--- config.mk ---
export PLATFORM = ihp-sg13g2
export DESIGN_NAME = instr_mem_loader_flat
export DESIGN_NICKNAME = d
export VERILOG_FILES = /design/src/rtl/instr_mem_loader_if.sv /design/src/rtl/instr_mem_loader.sv /design/src/flat_wrapper.sv
export SDC_FILE = /design/constraint.sdc
export NUM_CORES = 1
export LEC_CHECK = 0
export BUFFER_PORTS_ARGS = -buffer_cell sg13g2_buf_2
export CAP_MARGIN = 10
export CORE_ASPECT_RATIO = 0.9
export CORE_UTILIZATION = 55
export DETAILED_ROUTE_END_ITERATION = 8
export PLACE_DENSITY = 0.87
export RECOVER_POWER = 100
export REMOVE_ABC_BUFFERS = 1
export SETUP_SLACK_MARGIN = 0.5
export SYNTH_ARGS = -nofsm -noshare
export SYNTH_HDL_FRONTEND = slang
export SYNTH_SLANG_ARGS = --single-unit
--- constraint.sdc ---
create_clock -name CLK -period 2.37 [get_ports CLK]
set_input_delay 0.3555 -clock CLK [delete_from_list [all_inputs] [get_ports CLK]]
set_output_delay 0.3555 -clock CLK [all_outputs]
set_load 0.01 [all_outputs]
--- src/rtl/instr_mem_loader_if.sv ---
// Byte-stream and instruction-memory write bus of the loader.
// master: host side (drives bytes, observes writes); slave: loader.
interface instr_mem_loader_if;
  logic [7:0]  RxData;
  logic        RxValid;
  logic        RxReady;
  logic        WE;
  logic [31:0] WA;
  logic [31:0] WD;

  modport master (
    output RxData,
    output RxValid,
    input  RxReady,
    input  WE,
    input  WA,
    input  WD
  );

  modport slave (
    input  RxData,
    input  RxValid,
    output RxReady,
    output WE,
    output WA,
    output WD
  );
endinterface

--- src/rtl/instr_mem_loader.sv ---
// Serial program loader: packs bytes into words, writes imem, holds CPU.
// Ports: CLK, RESETn, Start/WordCount, bus (slave), status, Checksum.
module instr_mem_loader #(
  parameter int          DEPTH     = 128,
  parameter logic [31:0] BASE_ADDR = 32'h0000_0000
) (
  input  logic                CLK,
  input  logic                RESETn,
  input  logic                Start,
  input  logic [7:0]          WordCount,
  instr_mem_loader_if.slave   bus,
  output logic                Busy,
  output logic                Done,
  output logic                Error,
  output logic                CPU_RESET,
  output logic [31:0]         Checksum
);

  localparam logic [31:0] DEPTH_U = 32'(DEPTH);

  typedef enum logic [1:0] {
    IDLE,
    LOAD,
    WRITE,
    DONE
  } state_t;

  state_t      state;
  state_t      nxt;

  logic [7:0]  count;
  logic [7:0]  idx;
  logic [1:0]  bcnt;
  logic [31:0] word;

  logic        wc_ok;
  logic        can_start;
  logic        start_ok;
  logic        start_bad;
  logic        take;
  logic        last;

  assign wc_ok = (WordCount != 8'd0) &&
                 ({24'd0, WordCount} <= DEPTH_U);

  assign can_start = (state == IDLE) ||
                     (state == DONE);

  assign start_ok  = can_start && Start && wc_ok;
  assign start_bad = can_start && Start && !wc_ok;

  assign take = (state == LOAD) && bus.RxValid;
  assign last = (idx == count - 8'd1);

  always_ff @(posedge CLK or negedge RESETn) begin
    if (!RESETn) begin
      state <= IDLE;
    end else begin
      state <= nxt;
    end
  end

  always_comb begin
    nxt = state;
    unique case (state)
      IDLE, DONE: begin
        if (start_ok) nxt = LOAD;
      end
      LOAD: begin
        if (take && bcnt == 2'd3) nxt = WRITE;
      end
      WRITE: begin
        nxt = last ? DONE : LOAD;
      end
      default: nxt = IDLE;
    endcase
  end

  always_ff @(posedge CLK or negedge RESETn) begin
    if (!RESETn) begin
      count    <= 8'd0;
      idx      <= 8'd0;
      bcnt     <= 2'd0;
      word     <= 32'd0;
      Checksum <= 32'd0;
      Error    <= 1'b0;
    end else begin
      if (start_ok) begin
        count    <= WordCount;
        idx      <= 8'd0;
        bcnt     <= 2'd0;
        Checksum <= 32'd0;
        Error    <= 1'b0;
      end else if (start_bad) begin
        Error <= 1'b1;
      end
      // little-endian: byte n lands in word[8n+7:8n]
      if (take) begin
        word[{bcnt, 3'b000} +: 8] <= bus.RxData;
        bcnt <= bcnt + 2'd1;
      end
      if (state == WRITE) begin
        Checksum <= Checksum + word;
        idx      <= idx + 8'd1;
      end
    end
  end

  assign bus.RxReady = (state == LOAD);
  assign bus.WE      = (state == WRITE);
  assign bus.WA      = BASE_ADDR + {22'd0, idx, 2'b00};
  assign bus.WD      = word;

  assign Busy      = (state == LOAD) || (state == WRITE);
  assign Done      = (state == DONE);
  assign CPU_RESET = (state != DONE);

endmodule

--- src/flat_wrapper.sv ---
// flat-port wrapper written by rule: the top's interface ports become plain ports
module instr_mem_loader_flat 
#(
  parameter int          DEPTH     = 128,
  parameter logic [31:0] BASE_ADDR = 32'h0000_0000
)
  (CLK, RESETn, Start, WordCount, Busy, Done, Error, CPU_RESET, Checksum, bus_RxData, bus_RxValid, bus_RxReady, bus_WE, bus_WA, bus_WD);
  instr_mem_loader_if bus_i ();
  input  logic CLK;
  input  logic RESETn;
  input  logic Start;
  input  logic [7:0] WordCount;
  output logic Busy;
  output logic Done;
  output logic Error;
  output logic CPU_RESET;
  output logic [31:0] Checksum;
  input wire logic [$bits(bus_i.RxData)-1:0] bus_RxData;
  input wire logic [$bits(bus_i.RxValid)-1:0] bus_RxValid;
  output wire logic [$bits(bus_i.RxReady)-1:0] bus_RxReady;
  output wire logic [$bits(bus_i.WE)-1:0] bus_WE;
  output wire logic [$bits(bus_i.WA)-1:0] bus_WA;
  output wire logic [$bits(bus_i.WD)-1:0] bus_WD;
  assign bus_i.RxData = bus_RxData;
  assign bus_i.RxValid = bus_RxValid;
  assign bus_RxReady = bus_i.RxReady;
  assign bus_WE = bus_i.WE;
  assign bus_WA = bus_i.WA;
  assign bus_WD = bus_i.WD;
  instr_mem_loader #(.DEPTH(DEPTH), .BASE_ADDR(BASE_ADDR)) u_core (.CLK(CLK), .RESETn(RESETn), .Start(Start), .WordCount(WordCount), .bus(bus_i), .Busy(Busy), .Done(Done), .Error(Error), .CPU_RESET(CPU_RESET), .Checksum(Checksum));
endmodule
After elaboration in Yosys (flattened, before gate mapping)
Cells that the tools add are included.
{"block": "word_totals", "word_cells": 52, "out_inout_bits": 102, "ff_bits": 85}
{"block": "op_classes", "n_reduce_logical": 16, "magnitude_cmp": 1, "mux": 13, "eq_ne": 8, "addsub": 5, "shifts": 2}
{"op": "2-to-1 mux 32 bit", "n": 2}
{"op": "adder 32 bit", "n": 1}
{"op": "bitwise mux 32 bit", "n": 1}
{"op": "variable shift 8 x 7 -> 32 bit, first input constant", "n": 1}
{"op": "indexed part select 8 x 7 -> 32 bit", "n": 1}
{"op": "2-to-1 mux 8 bit", "n": 2}
{"op": "2-to-1 mux 2 bit", "n": 5}
{"op": "adder 8 x 1 -> 8 bit, second input constant", "n": 1}
{"op": "== test 8 bit", "n": 1}
{"op": "less-or-equal comparator 8 bit, second input constant", "n": 1}
{"op": "nonzero test 8 bit", "n": 1}
{"op": "subtractor 8 x 1 -> 8 bit, second input constant", "n": 1}
{"op": "negation 5 -> 7 bit", "n": 1}
{"op": "== test 2 bit, second input constant", "n": 3}
{"op": "logical AND 1 bit", "n": 6}
{"op": "case mux 2 bit (3 select lines)", "n": 1}
{"op": "nonzero test 2 bit", "n": 3}
{"op": "!= test 2 x 1 -> 1 bit, second input constant", "n": 2}
{"op": "adder 2 x 1 -> 2 bit, second input constant", "n": 1}
{"op": "== test 2 x 1 -> 1 bit, second input constant", "n": 1}
{"op": "zero test 2 bit", "n": 1}
{"op": "logical OR 1 bit", "n": 2}
{"op": "2-to-1 mux 1 bit", "n": 2}
{"op": "!= test 2 bit, second input constant", "n": 1}
{"op": "3 further kinds", "n": 3}

Logic depth before layout (Yosys ltp)
Gate-level depths: netlist of run 1.
{"block": "depth", "depth_word": 6, "depth_mapped": 14, "ltp_nobuf": 12}

Worst setup path before layout of run 1
Ideal clock, no wire load.
{"block": "synth_path", "kind": "reg2reg", "start": "register u_core.word[20], in the netlist u_core.bus.WD[20]", "end": "register u_core.Checksum[31]", "stages_incl_launch_ff": 14, "t_arrival_ns": 1.742, "path_slack_ns": 0.509, "path_buffers": 1, "setup_time_ns": 0.119, "cell_sequence": "dfrbpq_1 > buf_2 > a21o_1 > a21oi_1 > a21o_1 > a221oi_1 > nand4_1 > a21o_1 > a22oi_1 > or4_1 > a21o_1 > a21o_1 > nand3_1 > a21o_1"}
{"block": "synth_via", "elab_chain_len": 2}
{"item": "from (decl)", "line": "instr_mem_loader.sv:34", "rtl": "logic [31:0] word;"}
{"item": "from (signal, indexed assignment)", "line": "instr_mem_loader.sv:99", "rtl": "word[{bcnt, 3'b000} +: 8] <= bus.RxData;"}
{"item": "adder 32 bit", "line": "instr_mem_loader.sv:103", "rtl": "Checksum <= Checksum + word;"}
{"item": "2-to-1 mux 32 bit", "line": "instr_mem_loader.sv:102", "rtl": "if (state == WRITE) begin"}
{"item": "to (signal assigned)", "line": "instr_mem_loader.sv:103"}
{"item": "to (decl)", "line": "instr_mem_loader.sv:16", "rtl": "output logic [31:0] Checksum"}
Every way passes these cells.
A chain may end at the register's enable or synchronous reset.

Worst setup path after layout of run 1
{"block": "layout_path", "start": "register u_core.Checksum[2]", "end": "register u_core.Checksum[19]"}
{"block": "layout_via", "elab_chain_len": 2}
{"item": "adder 32 bit", "line": "instr_mem_loader.sv:103"}
{"item": "2-to-1 mux 32 bit", "line": "instr_mem_loader.sv:102"}
Every way passes these cells.

==> results of run 1 <==
cell type report:
| class | count | area [um2] |
|---|---|---|
| fill | 845 | 5550 |
| multi-input combinational | 492 | 5190 |
| sequential | 85 | 4190 |
| timing repair buffer | 229 | 1750 |
| clock buffer | 17 | 749 |
| inverter | 32 | 176 |
| tie | 24 | 174 |
| clock inverter | 11 | 59.9 |
layer usage:
| metal | vias up | share of wire [%] | global-route usage (%) |
|---|---|---|---|
| Metal5 | - | 0.40 | 0 |
| Metal4 | 12 | 8.5 | 0.605 |
| Metal3 | 374 | 40 | 15.6 |
| Metal2 | 2654 | 51 | 29.4 |
| Metal1 | 2783 | - | - |
stage by stage:
| stage | instance area [um2] | instances | setup TNS (ns) | hold slack, ns |
|---|---|---|---|---|
| 6_report | 12300 | 890 | 0 | 0.249 |
| 5_1_grt | 12300 | 890 | 0 | 0.239 |
| 4_1_cts | 12100 | 848 | 0 | 0.233 |
| 3_5_place_dp | 10800 | 774 | 0 | 0.289 |
| 3_3_place_gp | 10800 | 774 | 0 | 0.285 |
| 2_1_floorplan | 9620 | 633 | -2.52 | 0.287 |
cell usage after synthesis, types with 9 or more instances:
| cell | count | area (um2) |
|---|---|---|
| a21oi_1 | 29 | 263 |
| xor2_1 | 16 | 232 |
| a22oi_1 | 17 | 184 |
| nor2_1 | 50 | 363 |
| a21o_1 | 27 | 343 |
| nor2b_1 | 13 | 118 |
| mux2_1 | 33 | 599 |
| nand3_1 | 17 | 154 |
| xnor2_1 | 20 | 290 |
| buf_1 | 51 | 370 |
| a221oi_1 | 9 | 131 |
| nand2_1 | 72 | 523 |
| buf_8 | 10 | 236 |
| and2_1 | 15 | 136 |
| o21ai_1 | 92 | 835 |
| inv_1 | 32 | 174 |
| or2_1 | 11 | 99.8 |
| dfrbpq_1 | 85 | 4160 |
| nor3_1 | 20 | 181 |
worst max-delay path by stage:
stage,start,end,depth (start not counted)
6_report,u_core.Checksum[2],u_core.Checksum[19],14
5_1_grt,u_core.Checksum[19],u_core.Checksum[30],12
4_1_cts,u_core.bus.WD[20],u_core.Checksum[31],13
3_5_place_dp,u_core.bus.WD[1],u_core.Checksum[17],12
3_3_place_gp,u_core.bus.WD[1],u_core.Checksum[17],12
2_1_floorplan,u_core.state[0],u_core.Checksum[13],6
critical path, cell delays in order, from the launching register on:
cell      delay [ns]
dfrbpq_1        0.23
nor2_1          0.07
or3_1           0.19
a221oi_1        0.21
and2_1          0.18
a21oi_1         0.12
nor2_1          0.15
a221oi_1        0.12
buf_2           0.11
o21ai_1         0.13
buf_1           0.15
nor2b_1         0.12
a22oi_1         0.10
a21o_1          0.14
nand3_1         0.04
cells by family after synthesis:
group | Yosys count | share of synthesized area [%]
AOI/OAI and AO/OA | 177 | 17.6
xor gates and xnor gates | 36 | 5.12
buffers and inverters | 107 | 9.20
DFF | 85 | 40.8
muxes | 34 | 6.06
other | 1 | 0.0711
and+or+nand+nor | 245 | 21.2
power by group:
| part | switching (uW) | internal, uW |
|---|---|---|
| Combinational | 1650 | 1300 |
| Sequential | 535 | 2780 |
| Clock | 480 | 1020 |
| Total | 2660 | 5100 |
repair_timing:
item | 4_1_cts | 5_1_grt
hold buffers | 0 | 0
resized for setup | 41 | 19
setup buffers | 46 | 42
setup endpoints to repair | 15 | 19
pin swaps | 36 | 36
gates cloned | 0 | 0
state kept, by name, indices dropped and copies added, names as in the netlist:
| register | flops |
|---|---|
| u_core.bus.WD | 32 |
| u_core.idx | 8 |
| u_core.bcnt | 2 |
| u_core.Error | 1 |
| u_core.Checksum | 32 |
| u_core.state | 2 |
| u_core.count | 8 |
==> results.json, run 1 <==
{
  "num_antenna_cells": 0,
  "hold-path-endpoint": "u_core.count[7]",
  "globalRoute.totalOverflow": 0,
  "avgSynthCellArea_um2": 14.9,
  "rr_startpoint": "u_core.Checksum[2]",
  "static_leakage_uw": 0.428,
  "pre_cts_ws_ns": 0.214,
  "floorplan.initialDensity_pct": 57.3,
  "pins_over_their_fanout_limit": 1,
  "crit_required_ns": 2.54,
  "final_period_minus_worst_setup_slack_ns": 2.18,
  "wl_metal3_mm": 9.86,
  "worst_pin_slew_ns": 0.707,
  "antenna_found_initial": 0,
  "grt_use_total_pct": 11.0,
  "setup_ws_ns": 0.195,
  "worstPathArrival_ns": 2.35,
  "mostFrequentLayoutCells": "buf_1, o21ai_1, dfrbpq_1, nand2_1, nor2_1",
  "total_via_count_in_the_routed_design": 5823,
  "slew_headroom_pct": 71.8,
  "crit_fanout": 5,
  "irDropWorstVdd_mv": 13.8,
  "drt-total-wl_mm": 24.9,
  "hold_path_startpoint": "WordCount[7]",
  "yosysUniqueCellTypes": 37,
  "drtIter0Drc": 607,
  "min_path_type": "primary input to register",
  "design.core.area_mm2": 0.0178,
  "dominantRegCellSynth": "dfrbpq_1",
  "crit-reg2reg-capture": "u_core.Checksum[19]",
  "rows": 33,
  "tapCellCount": 0,
  "dieArea_mm2": 0.0294,
  "final_common_cell": "buf_1",
  "rsz0062_at_grt": "true",
  "die_x_um": 179,
  "clockBufferDepth": 2,
  "critical_path.startpoint_type": "register",
  "finalHoldViolCount": 0,
  "clock-skew-final_ns": 0.00417,
  "cts.reportedPaths.clkPinSlew_ns": 0.03,
  "maxClockFrequency_mhz": 460,
  "powerDensity_mw_per_mm2": 632,
  "clock_sinks": 85,
  "global_placement_routability_congestion": 0.541,
  "fraction_of_final_layout_cells_sized_beyond_drive_strength_1_pct": 11.3,
  "setup_violations": 0,
  "status": "finished with violations",
  "syn-cell-area_mm2": 0.0102,
  "fin_util_pct": 68.9,
  "synth_warnings": 1,
  "reg2reg_depth": 14,
  "post_drt_via_cell_ratio": 6.54,
  "grt_first_pass_wirelength_mm": 37.0,
  "die-height_um": 164,
  "seq_area_frac_synth_pct": 40.8,
  "latest_clock_arrival_within_the_worst_skew_pair_ns": 0.29,
  "yosys_register_bits": 85,
  "wl_per_cell_um": 28.0,
  "wl_metal2_mm": 12.8,
  "dr_wl_metal4_mm": 2.11,
  "failing_checks": "fanout limit",
  "cts-buffers-inserted": 17,
  "endpoint_kind": "register",
  "finalNetCount": 901,
  "final_slew_viol_count": 0,
  "post-dp-hpwl_mm": 17.1,
  "cts_root_buf": "buf_8",
  "firstDrtPassIters": 5,
  "num_io_pins": 122,
  "drtAntennaViolNets": 0,
  "min_delay_path_depth": 3,
  "drcViolationCount": 0,
  "cts_tree": "done",
  "drv_cap": 0,
  "htree_num_levels": 4,
  "critPathKind": "register to register",
  "number_of_cells_produced_by_synthesis": 685,
  "largest_net_degree_at_the_start_of_global_routing": 17,
  "layout_worst_path_cycle_share_pct": 91.8,
  "area_added_between_synthesis_and_finish_pct": 20.4,
  "via_count_of_the_first_global_routing_pass": 5369,
  "total_power_uw": 7770,
  "port_buffers": 97,
  "timing.reg2reg.setup_slack_ns": 0.19
}
No activity file was read; power rests on OpenSTA's default activity.
==> run 2, diff against run 1 <==
==> constraint.sdc (replaced) <==
create_clock -name CLK -period 2.37 [get_ports CLK]
set_input_delay 0.237 -clock CLK [delete_from_list [all_inputs] [get_ports CLK]]
set_output_delay 0.237 -clock CLK [all_outputs]
set_load 0.01 [all_outputs]
==> run 2 against run 1 <==
  * The run still ends with fanout limit unresolved
  * Worst hold slack lost 0.11 ns
  * Combinational power hardly changed
  * Fmax up 2.6%
  * Clock power about the same
  * Critical path depth did not move
  * Sequential share of layout area down 0.070 points
  * Non-clock buffer count is 7 lower
  * Wire length shrank 0.61%
  * Via count is 1.1% lower
  * Die area is the same
  * Cell count is 0.79% lower
  * Critical path type unchanged
  * Highest routed layer is now Metal4
==> results.json, run 2 (same netlist as run 1, synthesis figures left out) <==
{
  "min_path_type": "primary input to register",
  "failing_checks": "fanout limit",
  "cts-buffers-inserted": 17,
  "htree_num_levels": 4,
  "static_leakage_uw": 0.429,
  "mostFrequentLayoutCells": "buf_1, o21ai_1, dfrbpq_1, nand2_1, nor2_1",
  "grt_first_pass_wirelength_mm": 36.2,
  "final_period_minus_worst_setup_slack_ns": 2.12,
  "clockBufferDepth": 2,
  "fraction_of_final_layout_cells_sized_beyond_drive_strength_1_pct": 12.5,
  "p_switching_uw": 2660,
  "post_drt_via_cell_ratio": 6.52,
  "drcViolationCount": 0,
  "final_slew_viol_count": 0,
  "cts_tree": "done",
  "sequential_power_share_pct": 42.7,
  "finalHoldViolCount": 0,
  "area_added_between_synthesis_and_finish_pct": 20.5,
  "timing.reg2reg.setup_slack_ns": 0.25,
  "drv_cap": 0,
  "rsz0062_at_grt": "true",
  "intPower_uw": 5130,
  "critical_path.startpoint_type": "register",
  "crit_path_cells": "nor2_2 > nor4_2 > nor2b_1 > a221oi_1 > nand4_1 > buf_1 > a21oi_2 > nor4_2 > nor4_2 > buf_2 > nor4_2 > or3_1 > a21o_1 > a22oi_1",
  "cts_root_buf": "buf_8",
  "portion_of_total_power_attributed_to_the_clock_network_pct": 19.4,
  "rows": 33,
  "comb_power_share_pct": 37.9,
  "global_placement_routability_congestion": 0.544,
  "firstDrtPassIters": 5,
  "critPathLaunch": "u_core.Checksum[22]",
  "dr_wl_metal4_mm": 1.91,
  "die_x_um": 179,
  "slew_headroom_pct": 73.6,
  "maxClockFrequency_mhz": 472,
  "setup_violations": 0,
  "wl_metal2_mm": 12.9,
  "cts.reportedPaths.clkPinSlew_ns": 0.03,
  "worstPathArrival_ns": 2.29,
  "hold-path-endpoint": "u_core.count[7]",
  "layout_worst_path_cycle_share_pct": 89.4,
  "dpl.cell_count": 773,
  "port_buffers": 97,
  "status": "finished with violations",
  "globalRoute.totalOverflow": 0,
  "pins_over_their_fanout_limit": 1,
  "final_common_cell": "buf_1",
  "grt_use_total_pct": 10.8,
  "tapCellCount": 0,
  "post-dp-hpwl_mm": 17.2,
  "powerDensity_mw_per_mm2": 633,
  "min_delay_path_depth": 3,
  "floorplan.initialDensity_pct": 57.3,
  "crit_required_ns": 2.54,
  "worst_pin_slew_ns": 0.662,
  "irDropWorstVdd_mv": 17.1,
  "grtUsagemetal4_pct": 0.248,
  "grt_busiest_layer": "Metal2",
  "clock_sinks": 85,
  "critical_path.max_stage_delay_ns": 0.27,
  "largest_net_degree_at_the_start_of_global_routing": 17,
  "wl_per_cell_um": 28.0,
  "total_via_count_in_the_routed_design": 5758,
  "wl_metal3_mm": 9.92,
  "final-instance-count-excl-fill": 883,
  "finalNetCount": 894,
  "crit_fanout": 8,
  "crit-reg2reg-capture": "u_core.Checksum[30]",
  "drtIter0Drc": 646,
  "path_common_cell": "nor4_2",
  "latest_clock_arrival_within_the_worst_skew_pair_ns": 0.30,
  "num_antenna_cells": 0,
  "drt-total-wl_mm": 24.7,
  "dieArea_mm2": 0.0294,
  "die-height_um": 164,
  "endpoint_kind": "register",
  "clock-skew-final_ns": 0.0144,
  "grt_util_metal3_pct": 15.4,
  "antenna_found_initial": 0,
  "reg2reg_depth": 14,
  "final_hold_slack_ns": 0.136,
  "switching_share_pct": 34.1,
  "hold_path_startpoint": "WordCount[7]",
  "num_io_pins": 122,
  "use_metal2_pct": 28.9,
  "fin_util_pct": 69.0,
  "drtAntennaViolNets": 0,
  "rr_startpoint": "u_core.Checksum[22]",
  "critPathKind": "register to register",
  "via_count_of_the_first_global_routing_pass": 5216,
  "design.core.area_mm2": 0.0178,
  "critical-path-slowest-cell": "dfrbpq_1"
}
## run 2: cell count changes in the layout (fill, tap and decap cells not counted), sizes merged
cell,before,now
buf,246,239
## run 2: how the worst max path moves through the flow
stage / to / slack (ns) / cells past startpoint
after detailed placement: u_core.Checksum[18] / 0.22 / 12
after floorplan: u_core.Checksum[13] / -0.18 / 6
after global placement: u_core.Checksum[17] / 0.37 / 12
final: u_core.Checksum[30] / 0.25 / 14
after CTS: u_core.Checksum[31] / 0.43 / 12
after global routing: u_core.Checksum[30] / 0.08 / 14
## run 2: worst max-delay path, delay by kind of cell (launching register included)
family,cells,cell delay [ns]
buffers and inverters,2,0.23
AO/OA/AOI/OAI,4,0.52
AND/OR/NAND/NOR,8,0.94
flip-flops,1,0.27
## run 2: metrics by stage
stage / setup slack, ns / area (um2) / power, uW / setup TNS [ns]
floorplan: -0.181 / 9620 / 4850 / -2.52
global placement: 0.375 / 10800 / 5690 / 0
detailed placement: 0.217 / 10800 / 5840 / 0
CTS: 0.429 / 12100 / 7610 / 0
global route: 0.0763 / 12300 / 8200 / 0
finish: 0.250 / 12300 / 7790 / 0
## run 2: final cells by class
cell class	count	area (um2)
clock inverters	11	59.9
fillers	842	5530
repair buffers	222	1730
flip-flops and latches	85	4190
multi-input cells	492	5230
inverters	32	176
clock buffers	17	749
tie cells	24	174
## run 2: repair_timing
action,in CTS,in global routing
setup buffers,41,41
gates resized for setup,49,16
hold buffers,0,0
endpoints found under the setup margin,12,20
pin swaps,46,37
## run 2: power by group through the flow
stage               registers (uW)  logic, uW  clock network, uW
floorplan                     3310       1540                  0
global placement              3280       2400                  0
detailed placement            3330       2510                  0
CTS                           3340       2750               1520
global route                  3400       3220               1580
finish                        3330       2950               1510
## run 2: metal layers
layer / part of all wire (%) / vias to the layer above
Metal2: 52 / 2653
Metal1: - / 2762
Metal3: 40 / 343
Metal4: 7.7 / 0
Metal5: 0 / -
==> run 3, diff against run 2 <==
--- a/config.mk
+++ b/config.mk
@@ -8,9 +8,9 @@
 export BUFFER_PORTS_ARGS = -buffer_cell sg13g2_buf_2
 export CAP_MARGIN = 10
 export CORE_ASPECT_RATIO = 0.9
-export CORE_UTILIZATION = 55
+export CORE_UTILIZATION = 49
 export DETAILED_ROUTE_END_ITERATION = 8
-export PLACE_DENSITY = 0.87
+export PLACE_DENSITY = 0.8
 export RECOVER_POWER = 100
 export REMOVE_ABC_BUFFERS = 1
 export SETUP_SLACK_MARGIN = 0.5
==> run 3 against run 2 <==
  * The flow still finishes with violations (fanout limit)
  * Fmax is 2.2% lower
  * Clock skew is 0.0087 ns lower
  * Utilization is 6.9 points lower
  * Critical path depth is 1 higher
  * Die area is 9.7% higher
==> results.json, run 3 (same netlist as run 1, synthesis figures left out) <==
{
  "wl_metal2_mm": 12.7,
  "clockBufferDepth": 2,
  "firstDrtPassIters": 4,
  "layout_worst_path_cycle_share_pct": 91.4,
  "p_switching_uw": 2650,
  "wl_metal3_mm": 10.2,
  "final-instance-count-excl-fill": 913,
  "dpl.cell_count": 776,
  "rows": 35,
  "fraction_of_final_layout_cells_sized_beyond_drive_strength_1_pct": 12.0,
  "finalNetCount": 924,
  "crit_path_cells": "or2_1 > nor2b_1 > a21o_1 > o21ai_1 > buf_1 > buf_1 > buf_1 > nand2_1 > or2_1 > o21ai_1 > o21ai_1 > a21oi_1 > xnor2_1 > a21oi_1 > o21ai_1",
  "largest_net_degree_at_the_start_of_global_routing": 17,
  "globalRoute.totalOverflow": 0,
  "slew_headroom_pct": 79.1,
  "critical-path-slowest-cell": "dfrbpq_1",
  "clock-skew-final_ns": 0.00576,
  "n_fill_cell": 1039,
  "mostFrequentLayoutCells": "buf_1, o21ai_1, dfrbpq_1, nand2_1, nor2_1",
  "wl_per_cell_um": 27.1,
  "cts.reportedPaths.clkPinSlew_ns": 0.03,
  "dr_wl_metal4_mm": 1.75,
  "num_io_pins": 122,
  "via_count_of_the_first_global_routing_pass": 5356,
  "maxClockFrequency_mhz": 462,
  "min_delay_path_depth": 3,
  "timing.critical_path.buf_inv": 3,
  "post-dp-hpwl_mm": 17.3,
  "powerDensity_mw_per_mm2": 627,
  "final_common_cell": "buf_1",
  "drv_cap": 0,
  "cts-buffers-inserted": 17,
  "post_drt_via_cell_ratio": 6.38,
  "tapCellCount": 0,
  "die-height_um": 172,
  "final_period_minus_worst_setup_slack_ns": 2.17,
  "total_power_uw": 7820,
  "drt-total-wl_mm": 24.7,
  "worstPathArrival_ns": 2.34,
  "critical_path.startpoint_type": "register",
  "critical_path.max_stage_delay_ns": 0.28,
  "floorplan.initialDensity_pct": 50.9,
  "reg2reg_depth": 15,
  "rr_startpoint": "u_core.Checksum[14]",
  "portion_of_total_power_attributed_to_the_clock_network_pct": 19.3,
  "htree_num_levels": 4,
  "timing.reg2reg.setup_slack_ns": 0.20,
  "endpoint_kind": "register",
  "comb_power_share_pct": 38.7,
  "die_x_um": 187,
  "grt_use_total_pct": 9.91,
  "grt_first_pass_wirelength_mm": 36.6,
  "crit-reg2reg-capture": "u_core.Checksum[24]",
  "crit_fanout": 8,
  "failing_checks": "fanout limit",
  "post-route-cell-area_mm2": 0.0125,
  "drtIter0Drc": 507,
  "switching_share_pct": 33.9,
  "path_common_cell": "o21ai_1",
  "drcViolationCount": 0,
  "worst_pin_slew_ns": 0.525,
  "min_path_type": "primary input to register",
  "antenna_found_initial": 0,
  "area_added_between_synthesis_and_finish_pct": 22.1,
  "dieArea_mm2": 0.0322,
  "placedInstanceArea_mm2": 0.0109,
  "global_placement_routability_congestion": 0.532,
  "sequential_power_share_pct": 42.0,
  "rsz0062_at_grt": "true",
  "cts_tree": "done",
  "dominant_delay_contributor_by_cell_family_on_the_critical_path": "compound AO/OA/AOI/OAI gates",
  "drtAntennaViolNets": 0,
  "num_antenna_cells": 0,
  "design.core.area_mm2": 0.0201,
  "critPathKind": "register to register",
  "crit_required_ns": 2.54,
  "cts_root_buf": "buf_8",
  "irDropWorstVdd_mv": 13.8,
  "latest_clock_arrival_within_the_worst_skew_pair_ns": 0.30,
  "status": "finished with violations",
  "pins_over_their_fanout_limit": 1,
  "port_buffers": 97,
  "final_slew_viol_count": 0,
  "intPower_uw": 5170,
  "total_via_count_in_the_routed_design": 5827,
  "finalHoldViolCount": 0,
  "hold_path_startpoint": "WordCount[7]",
  "setup_violations": 0,
  "static_leakage_uw": 0.554,
  "clock_sinks": 85,
  "hold-path-endpoint": "u_core.count[7]"
}
-- run 3: power by group through the flow --
stage | sequential (uW) | combinational, uW | clock (uW)
floorplan | 3310 | 1540 | 0
global placement | 3290 | 2430 | 0
detailed placement | 3330 | 2520 | 0
CTS | 3300 | 2840 | 1520
global route | 3340 | 3330 | 1580
finish | 3280 | 3030 | 1510
-- run 3: metal layers --
metal	GRT usage [%]	vias to the layer above	share of wire, %
Metal1	-	2823	-
Metal4	0.182	9	7.1
Metal5	0	-	0.24
Metal3	14.6	333	41
Metal2	26.1	2662	51
-- run 3: worst min-delay path, cell delays in order --
cell and delay (ns):
buf_2 0.07, o21ai_1 0.04, nand2_1 0.05
-- run 3: final cells by class --
type	instances	area (um2)	share of cell area (%)
clock buffer	17	749	6.01
clock inverter	11	59.9	0.480
inverter	32	176	1.41
multi-input combinational	492	5200	41.7
sequential	85	4190	33.6
tie	24	174	1.40
timing repair buffer	252	1920	15.4
-- run 3: how the worst max path moves through the flow --
stage	depth (start not counted)	from	end	slack (ns)
finish	15	u_core.Checksum[14]	u_core.Checksum[24]	0.20
global route	15	u_core.Checksum[14]	u_core.Checksum[24]	0.06
CTS	13	u_core.Checksum[20]	u_core.Checksum[30]	0.45
detailed placement	12	u_core.bus.WD[22]	u_core.Checksum[31]	0.19
global placement	12	u_core.bus.WD[1]	u_core.Checksum[17]	0.36
floorplan	6	u_core.state[0]	u_core.Checksum[13]	-0.18
-- run 3: metrics by stage --
| stage | util (%) | hold WS, ns | setup TNS, ns | worst slack, ns |
|---|---|---|---|---|
| global placement | 54.1 | 0.286 | 0 | 0.364 |
| global route | 62.1 | 0.112 | 0 | 0.0624 |
| floorplan | - | 0.287 | -2.52 | -0.181 |
| detailed placement | 54.1 | 0.281 | 0 | 0.195 |
| CTS | 61.0 | 0.110 | 0 | 0.454 |
| finish | 62.1 | 0.135 | 0 | 0.204 |
-- run 3: what timing repair did --
item                       4_1_cts  5_1_grt
pin swaps                       39       45
setup endpoints to repair       14       23
hold buffers                     0        0
resized for setup               49       21
setup buffers                   57       52
